**config.mk**
```make
export PLATFORM = ihp-sg13g2
export DESIGN_NAME = uio_sum_serial_tx_flat
export DESIGN_NICKNAME = d
export VERILOG_FILES = /design/src/rtl/uio_sum_serial_tx_if.sv /design/src/rtl/uio_sum_serial_tx.sv /design/src/flat_wrapper.sv
export SDC_FILE = /design/constraint.sdc
export NUM_CORES = 1
export LEC_CHECK = 0
export BUFFER_PORTS_ARGS = -buffer_cell sg13g2_buf_2
export CAP_MARGIN = 5
export CORE_UTILIZATION = 29
export CTS_CLUSTER_DIAMETER = 50
export DETAILED_ROUTE_END_ITERATION = 6
export GPL_TIMING_DRIVEN = 0
export MAX_ROUTING_LAYER = Metal4
export PLACE_DENSITY = 0.57
export SLEW_MARGIN = 20
export SYNTH_ARGS = -nofsm -noshare
export SYNTH_HDL_FRONTEND = slang
export SYNTH_SLANG_ARGS = --single-unit
export TNS_END_PERCENT = 1
```
**constraint.sdc**
```tcl
create_clock -name clk -period 1.7 [get_ports clk]
set_input_delay 0.255 -clock clk [delete_from_list [all_inputs] [get_ports clk]]
set_output_delay 0.255 -clock clk [all_outputs]
set_load 0.1 [all_outputs]
```
**src/rtl/uio_sum_serial_tx_if.sv**
```systemverilog
// uio_sum_serial_tx_if: operand, control and uio pin bundle between a host and uio_sum_serial_tx
interface uio_sum_serial_tx_if #(parameter int DATA_W = 8);
   logic [DATA_W-1:0] a_in;
   logic [DATA_W-1:0] b_in;
   logic              start;
   logic [7:0]        uio_in;
   logic [7:0]        uio_out;
   logic [7:0]        uio_oe;
   logic [DATA_W:0]   sum_out;
   logic              busy;
   logic              done;
   logic              err;
   modport master (output a_in, b_in, start, uio_in, input uio_out, uio_oe, sum_out, busy, done, err);
   modport slave (input a_in, b_in, start, uio_in, output uio_out, uio_oe, sum_out, busy, done, err);
endinterface

```
**src/rtl/uio_sum_serial_tx.sv**
```systemverilog
// uio_sum_serial_tx: latches a_in+b_in on start, shifts it LSB-first on uio pins, then waits for ack on uio_in[7]
// Defining UIO_TX_PARITY_EN appends an even-parity bit after the carry bit.
module uio_sum_serial_tx #(
   parameter int DATA_W = 8,
   parameter int CLK_DIV = 4,
   parameter int ACK_TIMEOUT = 64
) (
   input logic clk,
   input logic rst,
   uio_sum_serial_tx_if.slave bus
);
`ifdef UIO_TX_PARITY_EN
   localparam int NB = DATA_W + 2;
`else
   localparam int NB = DATA_W + 1;
`endif
   localparam int PW = $clog2(CLK_DIV);
   localparam int BW = $clog2(NB);
   localparam int TW = $clog2(ACK_TIMEOUT + 1);
   localparam logic [PW-1:0] PH_LAST = PW'(CLK_DIV - 1);
   localparam logic [PW-1:0] PH_HALF = PW'(CLK_DIV / 2);
   localparam logic [BW-1:0] BIT_LAST = BW'(NB - 1);
   localparam logic [TW-1:0] TO_LAST = TW'(ACK_TIMEOUT - 1);
   typedef enum logic [1:0] {IDLE, SHIFT, WAIT_ACK} state_t;
   state_t state;
   logic [NB-1:0] shreg;
   logic [PW-1:0] phase;
   logic [BW-1:0] bit_idx;
   logic [TW-1:0] tcnt;
   logic [1:0] ack_sync;
   logic sdata, sclk, frame, oe;
   logic [DATA_W:0] sum;
   logic [NB-1:0] payload;
   assign sum = {1'b0, bus.a_in} + {1'b0, bus.b_in};
`ifdef UIO_TX_PARITY_EN
   assign payload = {^sum, sum};
`else
   assign payload = sum;
`endif
   assign bus.uio_out = {5'b0, frame, sclk, sdata};
   assign bus.uio_oe = {5'b0, {3{oe}}};
   always_ff @(posedge clk or posedge rst) begin
      if (rst) begin
         state <= IDLE;
         shreg <= '0;
         phase <= '0;
         bit_idx <= '0;
         tcnt <= '0;
         ack_sync <= '0;
         sdata <= 1'b0;
         sclk <= 1'b0;
         frame <= 1'b0;
         oe <= 1'b0;
         bus.sum_out <= '0;
         bus.busy <= 1'b0;
         bus.done <= 1'b0;
         bus.err <= 1'b0;
      end else begin
         ack_sync <= {ack_sync[0], bus.uio_in[7]};
         bus.done <= 1'b0;
         case (state)
            IDLE: if (bus.start && !bus.done) begin
               state <= SHIFT;
               shreg <= payload;
               bus.sum_out <= sum;
               bus.err <= 1'b0;
               bus.busy <= 1'b1;
               oe <= 1'b1;
               frame <= 1'b1;
               sdata <= payload[0];
               sclk <= 1'b0;
               phase <= '0;
               bit_idx <= '0;
            end
            SHIFT: if (phase == PH_LAST) begin
               phase <= '0;
               sclk <= 1'b0;
               if (bit_idx == BIT_LAST) begin
                  state <= WAIT_ACK;
                  frame <= 1'b0;
                  sdata <= 1'b0;
                  tcnt <= '0;
               end else begin
                  bit_idx <= bit_idx + 1'b1;
                  shreg <= shreg >> 1;
                  sdata <= shreg[1];
               end
            end else begin
               phase <= phase + 1'b1;
               sclk <= (phase + 1'b1) >= PH_HALF;
            end
            // a synced ack in the same cycle as the timeout still counts as success
            WAIT_ACK: if (ack_sync[1] || tcnt == TO_LAST) begin
               state <= IDLE;
               bus.done <= 1'b1;
               bus.err <= !ack_sync[1];
               bus.busy <= 1'b0;
               oe <= 1'b0;
            end else begin
               tcnt <= tcnt + 1'b1;
            end
            default: state <= IDLE;
         endcase
      end
   end
endmodule
```
**src/flat_wrapper.sv**
```systemverilog
// flat-port wrapper written by rule: the top's interface ports become plain ports
module uio_sum_serial_tx_flat 
#(
   parameter int DATA_W = 8,
   parameter int CLK_DIV = 4,
   parameter int ACK_TIMEOUT = 64
)
  (clk, rst, bus_a_in, bus_b_in, bus_start, bus_uio_in, bus_uio_out, bus_uio_oe, bus_sum_out, bus_busy, bus_done, bus_err);
  uio_sum_serial_tx_if #(.DATA_W(DATA_W)) bus_i ();
  input logic clk;
  input logic rst;
  input wire logic [$bits(bus_i.a_in)-1:0] bus_a_in;
  input wire logic [$bits(bus_i.b_in)-1:0] bus_b_in;
  input wire logic [$bits(bus_i.start)-1:0] bus_start;
  input wire logic [$bits(bus_i.uio_in)-1:0] bus_uio_in;
  output wire logic [$bits(bus_i.uio_out)-1:0] bus_uio_out;
  output wire logic [$bits(bus_i.uio_oe)-1:0] bus_uio_oe;
  output wire logic [$bits(bus_i.sum_out)-1:0] bus_sum_out;
  output wire logic [$bits(bus_i.busy)-1:0] bus_busy;
  output wire logic [$bits(bus_i.done)-1:0] bus_done;
  output wire logic [$bits(bus_i.err)-1:0] bus_err;
  assign bus_i.a_in = bus_a_in;
  assign bus_i.b_in = bus_b_in;
  assign bus_i.start = bus_start;
  assign bus_i.uio_in = bus_uio_in;
  assign bus_uio_out = bus_i.uio_out;
  assign bus_uio_oe = bus_i.uio_oe;
  assign bus_sum_out = bus_i.sum_out;
  assign bus_busy = bus_i.busy;
  assign bus_done = bus_i.done;
  assign bus_err = bus_i.err;
  uio_sum_serial_tx #(.DATA_W(DATA_W), .CLK_DIV(CLK_DIV), .ACK_TIMEOUT(ACK_TIMEOUT)) u_core (.clk(clk), .rst(rst), .bus(bus_i));
endmodule
```
**ihp-sg13g2_excerpts/config.mk**
```make
# Some lines of ihp-sg13g2/config.mk
# A value set with ?= is a default, which the design's own settings replace.
export DONT_USE_CELLS += \
sg13g2_lgcp_1 \
sg13g2_sighold \
sg13g2_slgcp_1 \
sg13g2_dfrbp_2
export IO_PLACER_V ?= Metal2
export IO_PLACER_H ?= Metal3
export MIN_ROUTING_LAYER    ?= Metal2
export MAX_ROUTING_LAYER    ?= Metal5
```
**ihp-sg13g2_excerpts/tech.lef**
```lef
# Some lines of ihp-sg13g2/lef/sg13g2_tech.lef
LAYER Metal2
  TYPE ROUTING ;
  DIRECTION VERTICAL ;
  PITCH 0.48 ;
  WIDTH 0.20 ;
END Metal2
LAYER Metal3
  TYPE ROUTING ;
  DIRECTION HORIZONTAL ;
  PITCH 0.42 ;
  WIDTH 0.20 ;
END Metal3
LAYER Metal4
  TYPE ROUTING ;
  DIRECTION VERTICAL ;
  PITCH 0.48 ;
  WIDTH 0.20 ;
END Metal4
LAYER Metal5
  TYPE ROUTING ;
  DIRECTION HORIZONTAL ;
  PITCH 0.42 ;
  WIDTH 0.20 ;
END Metal5
# Some lines of ihp-sg13g2/lef/sg13g2_stdcell.lef
SITE CoreSite
  CLASS CORE ;
  SIZE 0.48 BY 3.78 ;
END CoreSite
```
**ihp-sg13g2_excerpts/setRC.tcl**
```tcl
# Some lines of ihp-sg13g2/setRC.tcl
# Resistance in kohm and capacitance in pF, per um of wire. Final timing uses extracted values instead.
set_layer_rc -layer Metal2 -resistance 2.53519E-03 -capacitance 1.69121E-04
set_layer_rc -layer Metal3 -resistance 1.54329E-03 -capacitance 1.82832E-04
set_layer_rc -layer Metal4 -resistance 6.31424E-04 -capacitance 1.66454E-04
set_layer_rc -layer Metal5 -resistance 6.84051E-04 -capacitance 8.57431E-05
set_wire_rc -signal -resistance 2.07259E-03 -capacitance 1.73072E-04
set_wire_rc -clock -resistance 2.48603E-03 -capacitance 1.44812E-04
```
**ihp-sg13g2_excerpts/cells.lib**
```liberty
/* Parts of the Liberty data used for synthesis and timing (excerpt, values as in the source).
   Cells: for some kinds of gate, the type with the most total area after synthesis of run 1. It
   also covers part of the worst setup path after layout of run 1. Delay tables are given for some
   arcs of that path, cut to the rows and columns near its slews and loads. Where several tables fit
   an arc's edges, the slowest sets its delay; tables that set no delay on this path are left out.
   Everything else is left out. */
/* ihp-sg13g2/lib/sg13g2_stdcell_typ_1p20V_25C.lib */
library (sg13g2_stdcell_typ_1p20V_25C) {
  delay_model : table_lookup;
  capacitive_load_unit (1,pf);
  leakage_power_unit : "1pW";
  time_unit : "1ns";
  voltage_unit : "1V";
  input_threshold_pct_fall : 50;
  input_threshold_pct_rise : 50;
  nom_temperature : 25;
  nom_voltage : 1.2;
  output_threshold_pct_fall : 50;
  output_threshold_pct_rise : 50;
  slew_lower_threshold_pct_fall : 20;
  slew_lower_threshold_pct_rise : 20;
  slew_upper_threshold_pct_fall : 80;
  slew_upper_threshold_pct_rise : 80;
  operating_conditions (sg13g2_stdcell_typ_1p20V_25C) {
    process : 1;
    temperature : 25;
    voltage : 1.2;
  }
  lu_table_template (TIMING_DELAY_7x7ds1) {
    variable_1 : input_net_transition;
    variable_2 : total_output_net_capacitance;
  }
  cell (sg13g2_a22oi_1) {
    area : 10.8486;
    pin (Y) {
      direction : "output";
      function : "!((A1*A2)+(B1*B2))";
      max_capacitance : 0.3;
      timing () {
        related_pin : "A1";
        timing_sense : negative_unate;
        timing_type : combinational;
        when : "(A2 * B1)";
        cell_fall (TIMING_DELAY_7x7ds1) {
          index_1 ("0.0966, 0.174, 0.3294");
          index_2 ("0.001, 0.0234");
          values ( \
            "0.0760862, 0.181709", \
            "0.0964667, 0.219119", \
            "0.125164, 0.278817" \
          );
        }
      }
    }
    pin (A1) {
      direction : "input";
      capacitance : 0.00310361;
      rise_capacitance : 0.00308057;
      fall_capacitance : 0.00312665;
    }
    pin (A2) {
      direction : "input";
      capacitance : 0.00309569;
      rise_capacitance : 0.00314706;
      fall_capacitance : 0.00304433;
    }
    pin (B1) {
      direction : "input";
      capacitance : 0.00303787;
      rise_capacitance : 0.00317505;
      fall_capacitance : 0.0029007;
    }
    pin (B2) {
      direction : "input";
      capacitance : 0.00301539;
      rise_capacitance : 0.00307879;
      fall_capacitance : 0.002952;
    }
  }
  cell (sg13g2_buf_1) {
    area : 7.2576;
    pin (X) {
      direction : "output";
      function : "A";
      max_capacitance : 0.3;
      timing () {
        related_pin : "A";
        timing_sense : positive_unate;
        timing_type : combinational;
        cell_rise (TIMING_DELAY_7x7ds1) {
          index_1 ("0.0186, 0.0966");
          index_2 ("0.0234, 0.039, 0.0648, 0.108");
          values ( \
            "0.115315, 0.158891, 0.230819, 0.350969", \
            "0.149228, 0.192875, 0.26469, 0.385024" \
          );
        }
      }
    }
    pin (A) {
      direction : "input";
      capacitance : 0.00226339;
      rise_capacitance : 0.00229273;
      fall_capacitance : 0.00223405;
    }
  }
  cell (sg13g2_buf_4) {
    area : 14.5152;
    pin (X) {
      direction : "output";
      function : "A";
      max_capacitance : 1.2;
      timing () {
        related_pin : "A";
        timing_sense : positive_unate;
        timing_type : combinational;
        cell_fall (TIMING_DELAY_7x7ds1) {
          index_1 ("0.0186, 0.0966");
          index_2 ("0.001, 0.0936");
          values ( \
            "0.0624446, 0.126646", \
            "0.0998451, 0.165055" \
          );
        }
      }
    }
    pin (A) {
      direction : "input";
      capacitance : 0.00370215;
      rise_capacitance : 0.0038592;
      fall_capacitance : 0.00354511;
    }
  }
  cell (sg13g2_dfrbpq_1) {
    area : 48.9888;
    cell_leakage_power : 510.516;
    pin (Q) {
      direction : "output";
      function : "IQ";
      max_capacitance : 0.3;
      timing () {
        related_pin : "CLK";
        timing_sense : non_unate;
        timing_type : rising_edge;
        cell_fall (TIMING_DELAY_7x7ds1) {
          index_1 ("0.0186, 0.0966, 0.174");
          index_2 ("0.001, 0.0234, 0.039");
          values ( \
            "0.154285, 0.209118, 0.243731", \
            "0.191894, 0.246853, 0.281603", \
            "0.217177, 0.272107, 0.306819" \
          );
        }
      }
    }
    pin (CLK) {
      direction : "input";
      capacitance : 0.00276968;
      rise_capacitance : 0.00296935;
      fall_capacitance : 0.00253673;
    }
    pin (D) {
      direction : "input";
      capacitance : 0.00141962;
      rise_capacitance : 0.00140953;
      fall_capacitance : 0.00142972;
    }
    pin (RESET_B) {
      direction : "input";
      capacitance : 0.00508666;
      rise_capacitance : 0.00509659;
      fall_capacitance : 0.00507838;
    }
    ff (IQ,IQN) {
      clear : "RESET_B'";
      clocked_on : "CLK";
      next_state : "D";
    }
  }
  cell (sg13g2_mux2_1) {
    area : 18.144;
    cell_leakage_power : 246.339;
    pin (X) {
      direction : "output";
      function : "(!S*A0)+(S*A1)";
      max_capacitance : 0.3;
    }
    pin (A0) {
      direction : "input";
      capacitance : 0.00278055;
      rise_capacitance : 0.00282301;
      fall_capacitance : 0.00273808;
    }
    pin (A1) {
      direction : "input";
      capacitance : 0.00288461;
      rise_capacitance : 0.0029269;
      fall_capacitance : 0.00284232;
    }
    pin (S) {
      direction : "input";
      capacitance : 0.00505031;
      rise_capacitance : 0.00509659;
      fall_capacitance : 0.00500403;
    }
  }
  cell (sg13g2_nor2_2) {
    area : 10.8864;
    pin (Y) {
      direction : "output";
      function : "!(A+B)";
      max_capacitance : 0.3;
      timing () {
        related_pin : "A";
        timing_sense : negative_unate;
        timing_type : combinational;
        cell_rise (TIMING_DELAY_7x7ds1) {
          index_1 ("0.0966, 0.174");
          index_2 ("0.001, 0.0234");
          values ( \
            "0.0627281, 0.136898", \
            "0.0745904, 0.16073" \
          );
        }
      }
    }
    pin (A) {
      direction : "input";
      capacitance : 0.00580332;
      rise_capacitance : 0.0057576;
      fall_capacitance : 0.00584904;
    }
    pin (B) {
      direction : "input";
      capacitance : 0.00560432;
      rise_capacitance : 0.00575112;
      fall_capacitance : 0.00545751;
    }
  }
  cell (sg13g2_o21ai_1) {
    area : 9.072;
    cell_leakage_power : 126.64;
    pin (Y) {
      direction : "output";
      function : "!((A1+A2)*B1)";
      max_capacitance : 0.3;
      timing () {
        related_pin : "A1";
        timing_sense : negative_unate;
        timing_type : combinational;
        cell_rise (TIMING_DELAY_7x7ds1) {
          index_1 ("0.0966, 0.174");
          index_2 ("0.001, 0.0234, 0.039");
          values ( \
            "0.0953483, 0.256032, 0.363672", \
            "0.113884, 0.283765, 0.391799" \
          );
        }
      }
      timing () {
        related_pin : "B1";
        timing_sense : negative_unate;
        timing_type : combinational;
        when : "(!A1 * A2)";
        cell_fall (TIMING_DELAY_7x7ds1) {
          index_1 ("0.0186, 0.0966");
          index_2 ("0.001, 0.0234, 0.039");
          values ( \
            "0.0305325, 0.125421, 0.189685", \
            "0.0513187, 0.164905, 0.230136" \
          );
        }
      }
    }
    pin (A1) {
      direction : "input";
      capacitance : 0.00337155;
      rise_capacitance : 0.00346418;
      fall_capacitance : 0.00327892;
    }
    pin (A2) {
      direction : "input";
      capacitance : 0.0033406;
      rise_capacitance : 0.00352754;
      fall_capacitance : 0.00315366;
    }
    pin (B1) {
      direction : "input";
      capacitance : 0.00320963;
      rise_capacitance : 0.00329962;
      fall_capacitance : 0.00311964;
    }
  }
}
```
# Word level (Yosys, flattened, before mapping)
# Cells that the tools add are included.
word_totals:
  elab_cells: 82
  register_bits: 41
  input_bits: 27
  out_inout_bits: 28
classes:
  addsub: 4
  muxes: 37
  n_eq_ne: 11
  n_lt_le_gt_ge: 1
  reduce_logical: 16
op_table:
  columns: ["op", "count"]
  rows:
  - ["two-way mux 9 bit", 3]
  - ["two-way mux 7 bit", 3]
  - ["one-hot mux 9 bit (2 select lines)", 1]
  - ["AND reduction 4 bit", 4]
  - ["one-hot mux 7 bit (2 select lines)", 1]
  - ["two-way mux 1 bit", 12]
  - ["two-way mux 2 bit", 6]
  - ["two-way mux 4 bit", 3]
  - ["one-hot mux 1 bit (2 select lines)", 5]
  - ["adder 8 x 8 -> 9 bit", 1]
  - ["!= test 2 x 1 -> 1 bit, second input constant", 4]
  - ["one-hot mux 4 bit (2 select lines)", 1]
  - ["adder 7 x 1 -> 7 bit, second input constant", 1]
  - ["equality test 7 x 6 -> 1 bit, second input constant", 1]
  - ["one-hot mux 2 bit (3 select lines)", 1]
  - ["AND reduction 3 bit", 2]
  - ["nonzero test 2 bit", 3]
  - ["adder 4 x 1 -> 4 bit, second input constant", 1]
  - ["equality test 2 bit, second input constant", 2]
  - ["equality test 4 bit, second input constant", 1]
  - ["!= test 2 bit, second input constant", 2]
  - ["one-hot mux 2 bit (2 select lines)", 1]
  - ["AND reduction 2 bit", 2]
  - ["adder 2 x 1 -> 2 bit, second input constant", 1]
  - ["other kinds (6)", 7]

# Depth between registers and ports, before layout
# Gate-level depths: netlist of run 1.
depth:
  depth_word: 4
  mapped_depth: 7

# Worst setup path before layout of run 1
# No wires, ideal clock.
synth_timing:
  kind: "reg-to-reg"
  start: "reg, netlist name u_core.bus.done"
  end: "reg u_core.shreg[5]"
  setup_time_ns: 0.128
  slack_ns: 0.355
  t_arrival_ns: 1.217
  n_path_buf: 1
  path_stages_with_launch: 8
  required_ns: 1.572
  path_cell_list: "dfrbpq_1 -> nand2b_2 -> mux2_1 -> nor2_2 -> o21ai_1 -> buf_4 -> mux2_1 -> o21ai_1"
synth_between:
  elab_chain_len: 4
synth_rtl:
  columns: ["element", "line_no", "rtl"]
  rows:
  - ["logical NOT 1 bit", "uio_sum_serial_tx.sv:62", "IDLE: if (bus.start && !bus.done) begin"]
  - ["logical AND 1 bit", "uio_sum_serial_tx.sv:62", null]
  - ["!= test 2 x 1 -> 1 bit (no line)", null, null]
  - ["AND reduction 4 bit (no line)", null, null]
  - ["to (signal assigned)", "uio_sum_serial_tx.sv:64", "shreg <= payload;"]
  - ["to (signal assigned)", "uio_sum_serial_tx.sv:85", "shreg <= shreg >> 1;"]
  - ["to (decl)", "uio_sum_serial_tx.sv:26", "logic [NB-1:0] shreg;"]
# No other way between the ends.
# A chain may end at the register's enable or synchronous reset.

# Worst setup path after layout of run 1
layout_timing:
  start: "reg u_core.state[1]"
  end: "reg u_core.tcnt[5]"
layout_between:
  elab_chain_len: 3
layout_rtl:
  columns: ["element", "line_no", "rtl"]
  rows:
  - ["from (decl)", "uio_sum_serial_tx.sv:25", "state_t state;"]
  - ["from (signal assigned)", "uio_sum_serial_tx.sv:44", "state <= IDLE;"]
  - ["from (signal assigned)", "uio_sum_serial_tx.sv:63", "state <= SHIFT;"]
  - ["from (signal assigned)", "uio_sum_serial_tx.sv:79", "state <= WAIT_ACK;"]
  - ["equality test 2 bit or equality test 2 x 1 -> 1 bit (tied branches)", "uio_sum_serial_tx.sv:61", "case (state)"]
  - ["!= test 2 bit (no line), or another cell as far along", null, null]
  - ["AND reduction 4 bit (no line)", null, null]
  - ["to (signal assigned)", "uio_sum_serial_tx.sv:100", "tcnt <= tcnt + 1'b1;"]
  - ["to (decl)", "uio_sum_serial_tx.sv:29", "logic [TW-1:0] tcnt;"]
# Parallel ways exist; a longest one is shown, timed or not.

# Use of the excerpt's cells after synthesis of run 1
synth_cells_by_type:
  columns: ["lib_cell", "count", "total_area_um2"]
  rows:
  - ["dfrbpq_1", 39, 1910.6]
  - ["o21ai_1", 37, 335.7]
  - ["mux2_1", 10, 181.4]
  - ["buf_1", 16, 116.1]
  - ["a22oi_1", 5, 54.2]
  - ["buf_4", 2, 29.0]
  - ["nor2_2", 2, 21.8]
  - ["other types (25)", 123, 1170.3]
  - ["total", 234, 3819.1]

# Slew, load and delay along the final worst setup path of run 1
# Loads are pin plus wire capacitance. Wire resistance can move a delay away from a plain table lookup.
layout_launch:
  kind: "reg-to-reg"
  launch_clock_arrival_ns: 0.2235
layout_path_arcs:
  columns: ["lib_cell", "arc", "edge_in_out", "wire_delay_in_ns", "input_transition_ns", "fanout", "load_cap_pF", "cell_delay_ns"]
  rows:
  - ["dfrbpq_1", "CLK->Q", "rise->fall", 0.0000, 0.0411, 2, 0.0073, 0.1806]
  - ["buf_2", "A->X", "fall->fall", 0.0001, 0.0316, 3, 0.0145, 0.0852]
  - ["buf_1", "A->X", "fall->fall", 0.0001, 0.0345, 8, 0.0408, 0.1537]
  - ["nor2_2", "A->Y", "fall->rise", 0.0002, 0.1310, 2, 0.0094, 0.0976]
  - ["buf_1", "A->X", "rise->rise", 0.0001, 0.0684, 8, 0.0407, 0.1847]
  - ["a22oi_1", "A1->Y", "rise->fall", 0.0007, 0.1709, 1, 0.0043, 0.1136]
  - ["buf_4", "A->X", "fall->fall", 0.0000, 0.0762, 2, 0.0101, 0.0964]
  - ["buf_1", "A->X", "fall->fall", 0.0001, 0.0247, 8, 0.0383, 0.1436]
  - ["o21ai_1", "A1->Y", "fall->rise", 0.0003, 0.1234, 1, 0.0052, 0.1324]
  - ["o21ai_1", "B1->Y", "rise->fall", 0.0000, 0.0931, 1, 0.0026, 0.0584]
layout_path_end:
  t_arrival_ns: 1.4712
  required_ns: 1.8065
  slack_ns: 0.3354

==> metrics.txt, run 1 <==
Fillers between 800 and 900; flip-flop and latch count after synthesis 39; first-pass GRT wire length 11000 microns; Residual DRC 0; Initial DRC Count ~100; post-synthesis xor/xnor area fraction slightly below 7%; Primary FF master, synth dfrbpq_1; # port buffers 37; iteration count of the initial detailed-routing pass 4; number of routed nets with antenna violations 0; largest family of logic cells by synthesized area simple AND/OR/NAND/NOR gates; Rel. slew slack 87.5%; status complete, no violations; Die Span X ~150 microns; clk_skew 0.00314 ns; Netlist Area Pre-Place 3820 sq um; max incr delay on CP ~0.18 ns; vias per cell about 5.6; setup ws final 0.335 ns; H-tree Lvls 3; CP max stage cell dfrbpq_1; # diodes 0; clk buf depth 2; sequential share of the synthesized area about half; CP Cell Sequence buf_2 -> buf_1 -> nor2_2 -> buf_1 -> a22oi_1 -> buf_4 -> buf_1 -> o21ai_1 -> o21ai_1; fin crit share between 80% and 90%; clk root buf buf_4; RSZ-0062 raised after global routing no; Clk Latency, worst-skew pair roughly 0.22 ns; pre-CTS setup slack ~0.34 ns; compound-gate portion of the synthesized area 15.4%; Final GP Congestion slightly above 0.6; Final TNS setup 0 ns; CP Launch Type register; most frequent CP cell buf_1; Yosys Warn Count 1; via count roughly 1700; Peak supply drop between 5 and 6 mV; worst slew pin tran 0.314 ns; number of gates resized after cts 0; Inserted Clock Buffers 9; Tmin final around 1.4 ns; Routed WL per cell 22.8 microns; hold bufs inserted after CTS 0; Syn Inst Count between 200 and 250; antenna violations before repair 0; Layout area overhead 16.5%; worst path required time approximately 1.8 ns; CP Data Arrival Time around 1.5 ns; hpwl dp 5360 microns; Distinct cells, synth 32; TritonCTS Sinks 39; # rows 29; grt total ovfl 0; final net count approximately 330; core footprint around 13000 sq um; Top Ports 55; leakage roughly 520 nW; largest net degree at the start of global routing 9; Die Area around 22000 sq um; fin. max-slew vios 0; Power Density 754 nW/um^2; fin util a little over a third; maximum clock rate 0.733 GHz; GRT Overall Usage roughly 6%; Hold Slack between 0.1 and 0.15 ns; post-synthesis mux area share approximately 4.8%; Avg Inst Size Synth between 15 and 20 sq um; die height around 150 microns; max-fanout violation count 0; clock transition at the registers of the reported paths 0.04 ns; Tap Count 0; critical path class register to register; Max-Cap Viols 0; final wirelength roughly 7000 microns; vias in the first global route roughly 1800; simple-gate area share of the yosys netlist 16.6%; Initial Util a little over 30%; CTS tree done; CP max FO 8; endpoints failing hold 0; Hold Crit Class input pin to register; post-CTS setup buffer count 0; share of cells above drive strength 1 19.1%; Worst setup EP type register; # setup viols final 0
layout by cell type, fill, tap and decap left out, types with 6 or more instances in the layout:
| cell type | Yosys | layout |
|---|---|---|
| buf_1 | 16 | 29 |
| dfrbpq_1 | 39 | 39 |
| inv_1 | 10 | 11 |
| nor2_1 | 21 | 21 |
| nand2_1 | 24 | 24 |
| buf_2 | 2 | 39 |
| a21o_1 | 7 | 7 |
| xnor2_1 | 12 | 12 |
| o21ai_1 | 37 | 37 |
| tielo | 1 | 10 |
| xor2_1 | 6 | 6 |
| mux2_1 | 10 | 10 |
| a21oi_1 | 12 | 12 |
| buf_4 | 2 | 11 |
state kept, by name, indices dropped and copies added (netlist names):
register	count
u_core.bus.sum_out	9
u_core.sdata	1
u_core.bus.err	1
u_core.ack_sync	2
u_core.phase	2
u_core.frame	1
u_core.bit_idx	4
u_core.shreg	8
u_core.bus.busy	1
u_core.bus.done	1
u_core.tcnt	7
u_core.state	2
final timing paths:
path	start	endpoint	slack [ns]	cells past startpoint
setup / recovery	u_core.state[1]$_DFFE_PP0P_	u_core.tcnt[5]$_DFFE_PP0P_	0.34	9
hold / removal	bus_uio_in[7]	u_core.ack_sync[0]$_DFF_PP0_	0.11	1
setup reg to reg	u_core.state[1]$_DFFE_PP0P_	u_core.tcnt[5]$_DFFE_PP0P_	0.34	9
hold reg to reg	u_core.ack_sync[0]$_DFF_PP0_	u_core.ack_sync[1]$_DFF_PP0_	0.20	0
max in group asynchronous	rst	u_core.bit_idx[1]$_DFFE_PP0P_	0.73	5
min in group asynchronous	rst	u_core.tcnt[3]$_DFFE_PP0P_	0.38	3
layer usage:
layer   GRT usage (%)  routed length, microns
Metal2           10.5                    3600
Metal4              0                      13
Metal3           7.38                    3280
Metal5              -                       0
power by group:
group	internal, mW	total (mW)	switching [mW]
combinational	0.361	1.20	0.839
sequential	1.63	1.75	0.119
clock	0.196	0.404	0.208
cell type report:
class                   count  area, sq um  area share [%]
multi-input cells         162         1670            37.4
plain buffers              20          163            3.67
flip-flops and latches     39         1910            42.9
inverters                  12         72.6            1.63
repair buffers             50          430            9.66
clock buffers               9          131            2.94
tie cells                  10         72.6            1.63
clock inverters             1         5.44           0.122
Yosys cell counts (3+ instances only):
master    instances  share of area [%]
mux2_1           10                4.8
a22oi_1           5                1.4
a21o_1            7                2.3
dfrbpq_1         39                 50
and2_1            3               0.71
nand3_1           5                1.2
nor2_1           21                4.0
xnor2_1          12                4.6
inv_1            10                1.4
nand2_1          24                4.6
o21ai_1          37                8.8
nand4_1           3               0.86
a21oi_1          12                2.9
buf_1            16                3.0
and3_1            3                1.0
xor2_1            6                2.3
cells by family (layout without fill, tap and decap cells):
| family | Yosys count | count (layout) |
|---|---|---|
| simple gates | 73 | 73 |
| other cells | 1 | 10 |
| buf+inv | 32 | 92 |
| xor+xnor | 18 | 18 |
| flops | 39 | 39 |
| compound gates | 61 | 61 |
| mux | 10 | 10 |
metrics by stage:
step / instances / total power, mW / cell area [sq um]
5_1_grt: 303 / 3.52 / 4450
3_3_place_gp: 280 / 2.95 / 4220
4_1_cts: 303 / 3.39 / 4450
6_report: 303 / 3.36 / 4450
2_1_floorplan: 243 / 2.72 / 3880
3_5_place_dp: 293 / 2.98 / 4310
critical path, delay by kind of cell (launching register included):
kind / cells / cell delay (ns)
flip-flops: 1 / 0.18
AO/OA/AOI/OAI: 3 / 0.30
AND/OR/NAND/NOR: 1 / 0.10
buffers and inverters: 5 / 0.66
Power figures use the tool's default switching activity.
==> run 2: changes to the inputs <==
Settings changed: PLACE_DENSITY 0.57 to 0.59.
Clock period 1.7 ns to 1.1 ns, I/O delays scaled along.
==> run 2 against run 1 <==
The run now ends with setup timing unresolved. Final area is 5.1% higher. Sequential share of layout area is 1.7 points lower. Utilization is 1.8 points higher. First-iteration DRC count is 30% lower. Power is 61% higher. Flip-flop and latch count stayed put. Wire length is 2.6% higher. Die area stayed put. Non-clock buffer count is 11 higher. Critical path type unchanged.
==> metrics.txt, run 2 (synthesis gave the netlist of run 1 again) <==
share of cells above drive strength 1 25.6% (+6.5 points); clk root buf buf_4; Residual DRC 0 (unchanged); Inserted Clock Buffers 9 (unchanged); # setup viols final 1 (+1); vias per cell 5.48 (-2.6%); number of cells on the critical path 7 (-2); fin. max-slew vios 0 (unchanged); Power Density 1160 nW/um^2 (+54%); GRT Overall Usage 6.21% (+0.12 points); clk_skew 0.00870 ns (+0.00556 ns); core footprint 12500 sq um (unchanged); CP Launch Type register; # diodes 0 (unchanged); Critical Path End u_core.shreg[5]$_DFFE_PP0P_; Initial DRC Count 71 (-30%); # rows 29 (unchanged); biggest regs u_core.bus.sum_out x9, u_core.shreg x8, u_core.tcnt x7; Rel. slew slack 86.6% (-0.84 points); endpoints failing hold 0 (unchanged); clock transition at the registers of the reported paths 0.04 ns (about the same); max incr delay on CP 0.20 ns (+0.02 ns); Hold Slack 0.193 ns (+0.0792 ns); Layout area overhead 22.5%; Largest register FFs 9 (unchanged); CTS tree done; first-pass GRT wire length 11200 microns (+2.0%); routed wl Metal3 3220 microns (-1.9%); Final GP Congestion 0.640 (+3.6%); Metal4 wire len 72 microns (+450%); max-fanout violation count 0 (unchanged); leakage 512 nW (-2.0%); Crit Reg-Reg Startpoint u_core.bit_idx[2]$_DFFE_PP0P_; Die Span X 150 microns (unchanged); largest net degree at the start of global routing 9 (unchanged); Tmin final 1.11 ns (-0.256 ns); number of routed nets with antenna violations 0 (unchanged); failing checks setup timing; final wirelength 7080 microns (+2.6%); TritonCTS Sinks 39 (unchanged); status complete, but fails checks; via count 1755 (+2.9%); Routed WL per cell 22.1 microns (-2.8%); fin util 37.4% (+1.8 points); RSZ-0062 raised after global routing yes; Tap Count 0 (unchanged); Metal2 wire length 3790 microns (+5.1%); commonest non-fill, non-tap cells in the layout buf_2 (40), buf_1 (39), o21ai_1 (37); worst path required time 1.20 ns (-0.61 ns); worst slew pin tran 0.335 ns (+0.0210 ns); Worst Path Buf+Inv 3 (-2); most common cell after layout, fill and taps aside buf_2; Worst setup EP type register; CP Data Arrival Time 1.21 ns (-0.26 ns); Max-Cap Viols 0 (unchanged); Die Area 22400 sq um (unchanged); antenna violations before repair 0 (unchanged); fin crit share 101% (+20 points); die height 150 microns (unchanged); clk buf depth 2 (unchanged); final net count 342 (+3.3%); # port buffers 37 (unchanged); FF-to-FF End u_core.shreg[5]$_DFFE_PP0P_; grt total ovfl 0 (unchanged); Top Ports 55 (unchanged); hpwl dp 5330 microns (-0.58%); worst reg-to-reg setup slack -0.008 ns (-0.34 ns); critical path class register to register; Largest Register u_core.bus.sum_out; H-tree Lvls 3 (unchanged); reg2reg path depth 7 (-2); iteration count of the initial detailed-routing pass 4 (unchanged); Hold Crit Class register to register; most frequent CP cell o21ai_1; CP Cell Sequence nor4_2 -> inv_2 -> o21ai_1 -> buf_4 -> buf_8 -> mux2_1 -> o21ai_1; vias in the first global route 1881 (+4.3%); maximum clock rate 0.902 GHz (+23%); Initial Util 30.5% (unchanged); CP startpoint u_core.bit_idx[2]$_DFFE_PP0P_; Peak supply drop 11.9 mV (+130%); CP max FO 8 (unchanged); CP top delay family buffers and inverters; CP max stage cell dfrbpq_2; setup ws final -0.00813 ns (-0.344 ns); Clk Latency, worst-skew pair 0.23 ns (about the same)
-- run 2: cell types whose count changed in the layout (fill, tap and decap cells not counted), sizes merged --
cell,delta
dlygate4sd3,+1
buf,+16
-- run 2: power by group --
part | internal (mW) | total, mW | switching [mW]
Clock | 0.364 | 0.696 | 0.332
Sequential | 2.54 | 2.72 | 0.185
Combinational | 0.650 | 2.00 | 1.35
-- run 2: metrics by stage --
step	area, sq um	TNS [ns]	worst slack, ns	power (mW)	std cells
2_1_floorplan	3890	-0.190	-0.0726	4.20	243
3_3_place_gp	4220	-12.55	-0.309	4.56	280
3_5_place_dp	4320	-3.32	-0.239	4.61	293
4_1_cts	4620	-0.0167	-0.0154	5.40	316
5_1_grt	4680	-0.890	-0.0960	5.69	320
6_report	4680	-0.00813	-0.00813	5.42	320
-- run 2: worst min path at each step --
stage	start	endpoint	slack, ns	cells past startpoint
2_1_floorplan	u_core.ack_sync[0]$_DFF_PP0_	u_core.ack_sync[1]$_DFF_PP0_	0.18	0
3_3_place_gp	u_core.ack_sync[0]$_DFF_PP0_	u_core.ack_sync[1]$_DFF_PP0_	0.18	0
3_5_place_dp	u_core.ack_sync[0]$_DFF_PP0_	u_core.ack_sync[1]$_DFF_PP0_	0.19	0
4_1_cts	bus_uio_in[7]	u_core.ack_sync[0]$_DFF_PP0_	0.01	1
5_1_grt	bus_b_in[7]	u_core.bus.sum_out[8]$_DFFE_PP0P_	0.19	3
6_report	u_core.ack_sync[0]$_DFF_PP0_	u_core.ack_sync[1]$_DFF_PP0_	0.19	0
-- run 2: what timing repair did --
item | 4_1_cts | 5_1_grt
setup endpoints to repair | 24 | 22
gates resized for setup | 25 | 6
hold endpoints to repair | 0 | 1
gates cloned | 0 | 0
hold buffers | 0 | 1
setup buffers | 8 | 3
pin swaps | 4 | 3
-- run 2: layer usage --
metal / up-vias / GRT usage, % / part of all wire, %
Metal1: 975 / - / -
Metal2: 764 / 10.7 / 53
Metal3: 16 / 7.54 / 46
Metal4: 0 / 0 / 1.0
Metal5: - / - / 0
-- run 2: layout make-up --
type                       instances  area, sq um
fill                             809         7840
buffer                            19          149
inverter                          12         74.4
clock buffer                      15          174
multi-input combinational        162         1690
clock inverter                     1         5.44
tie                               10         72.6
sequential                        39         1930
timing repair buffer              62          581
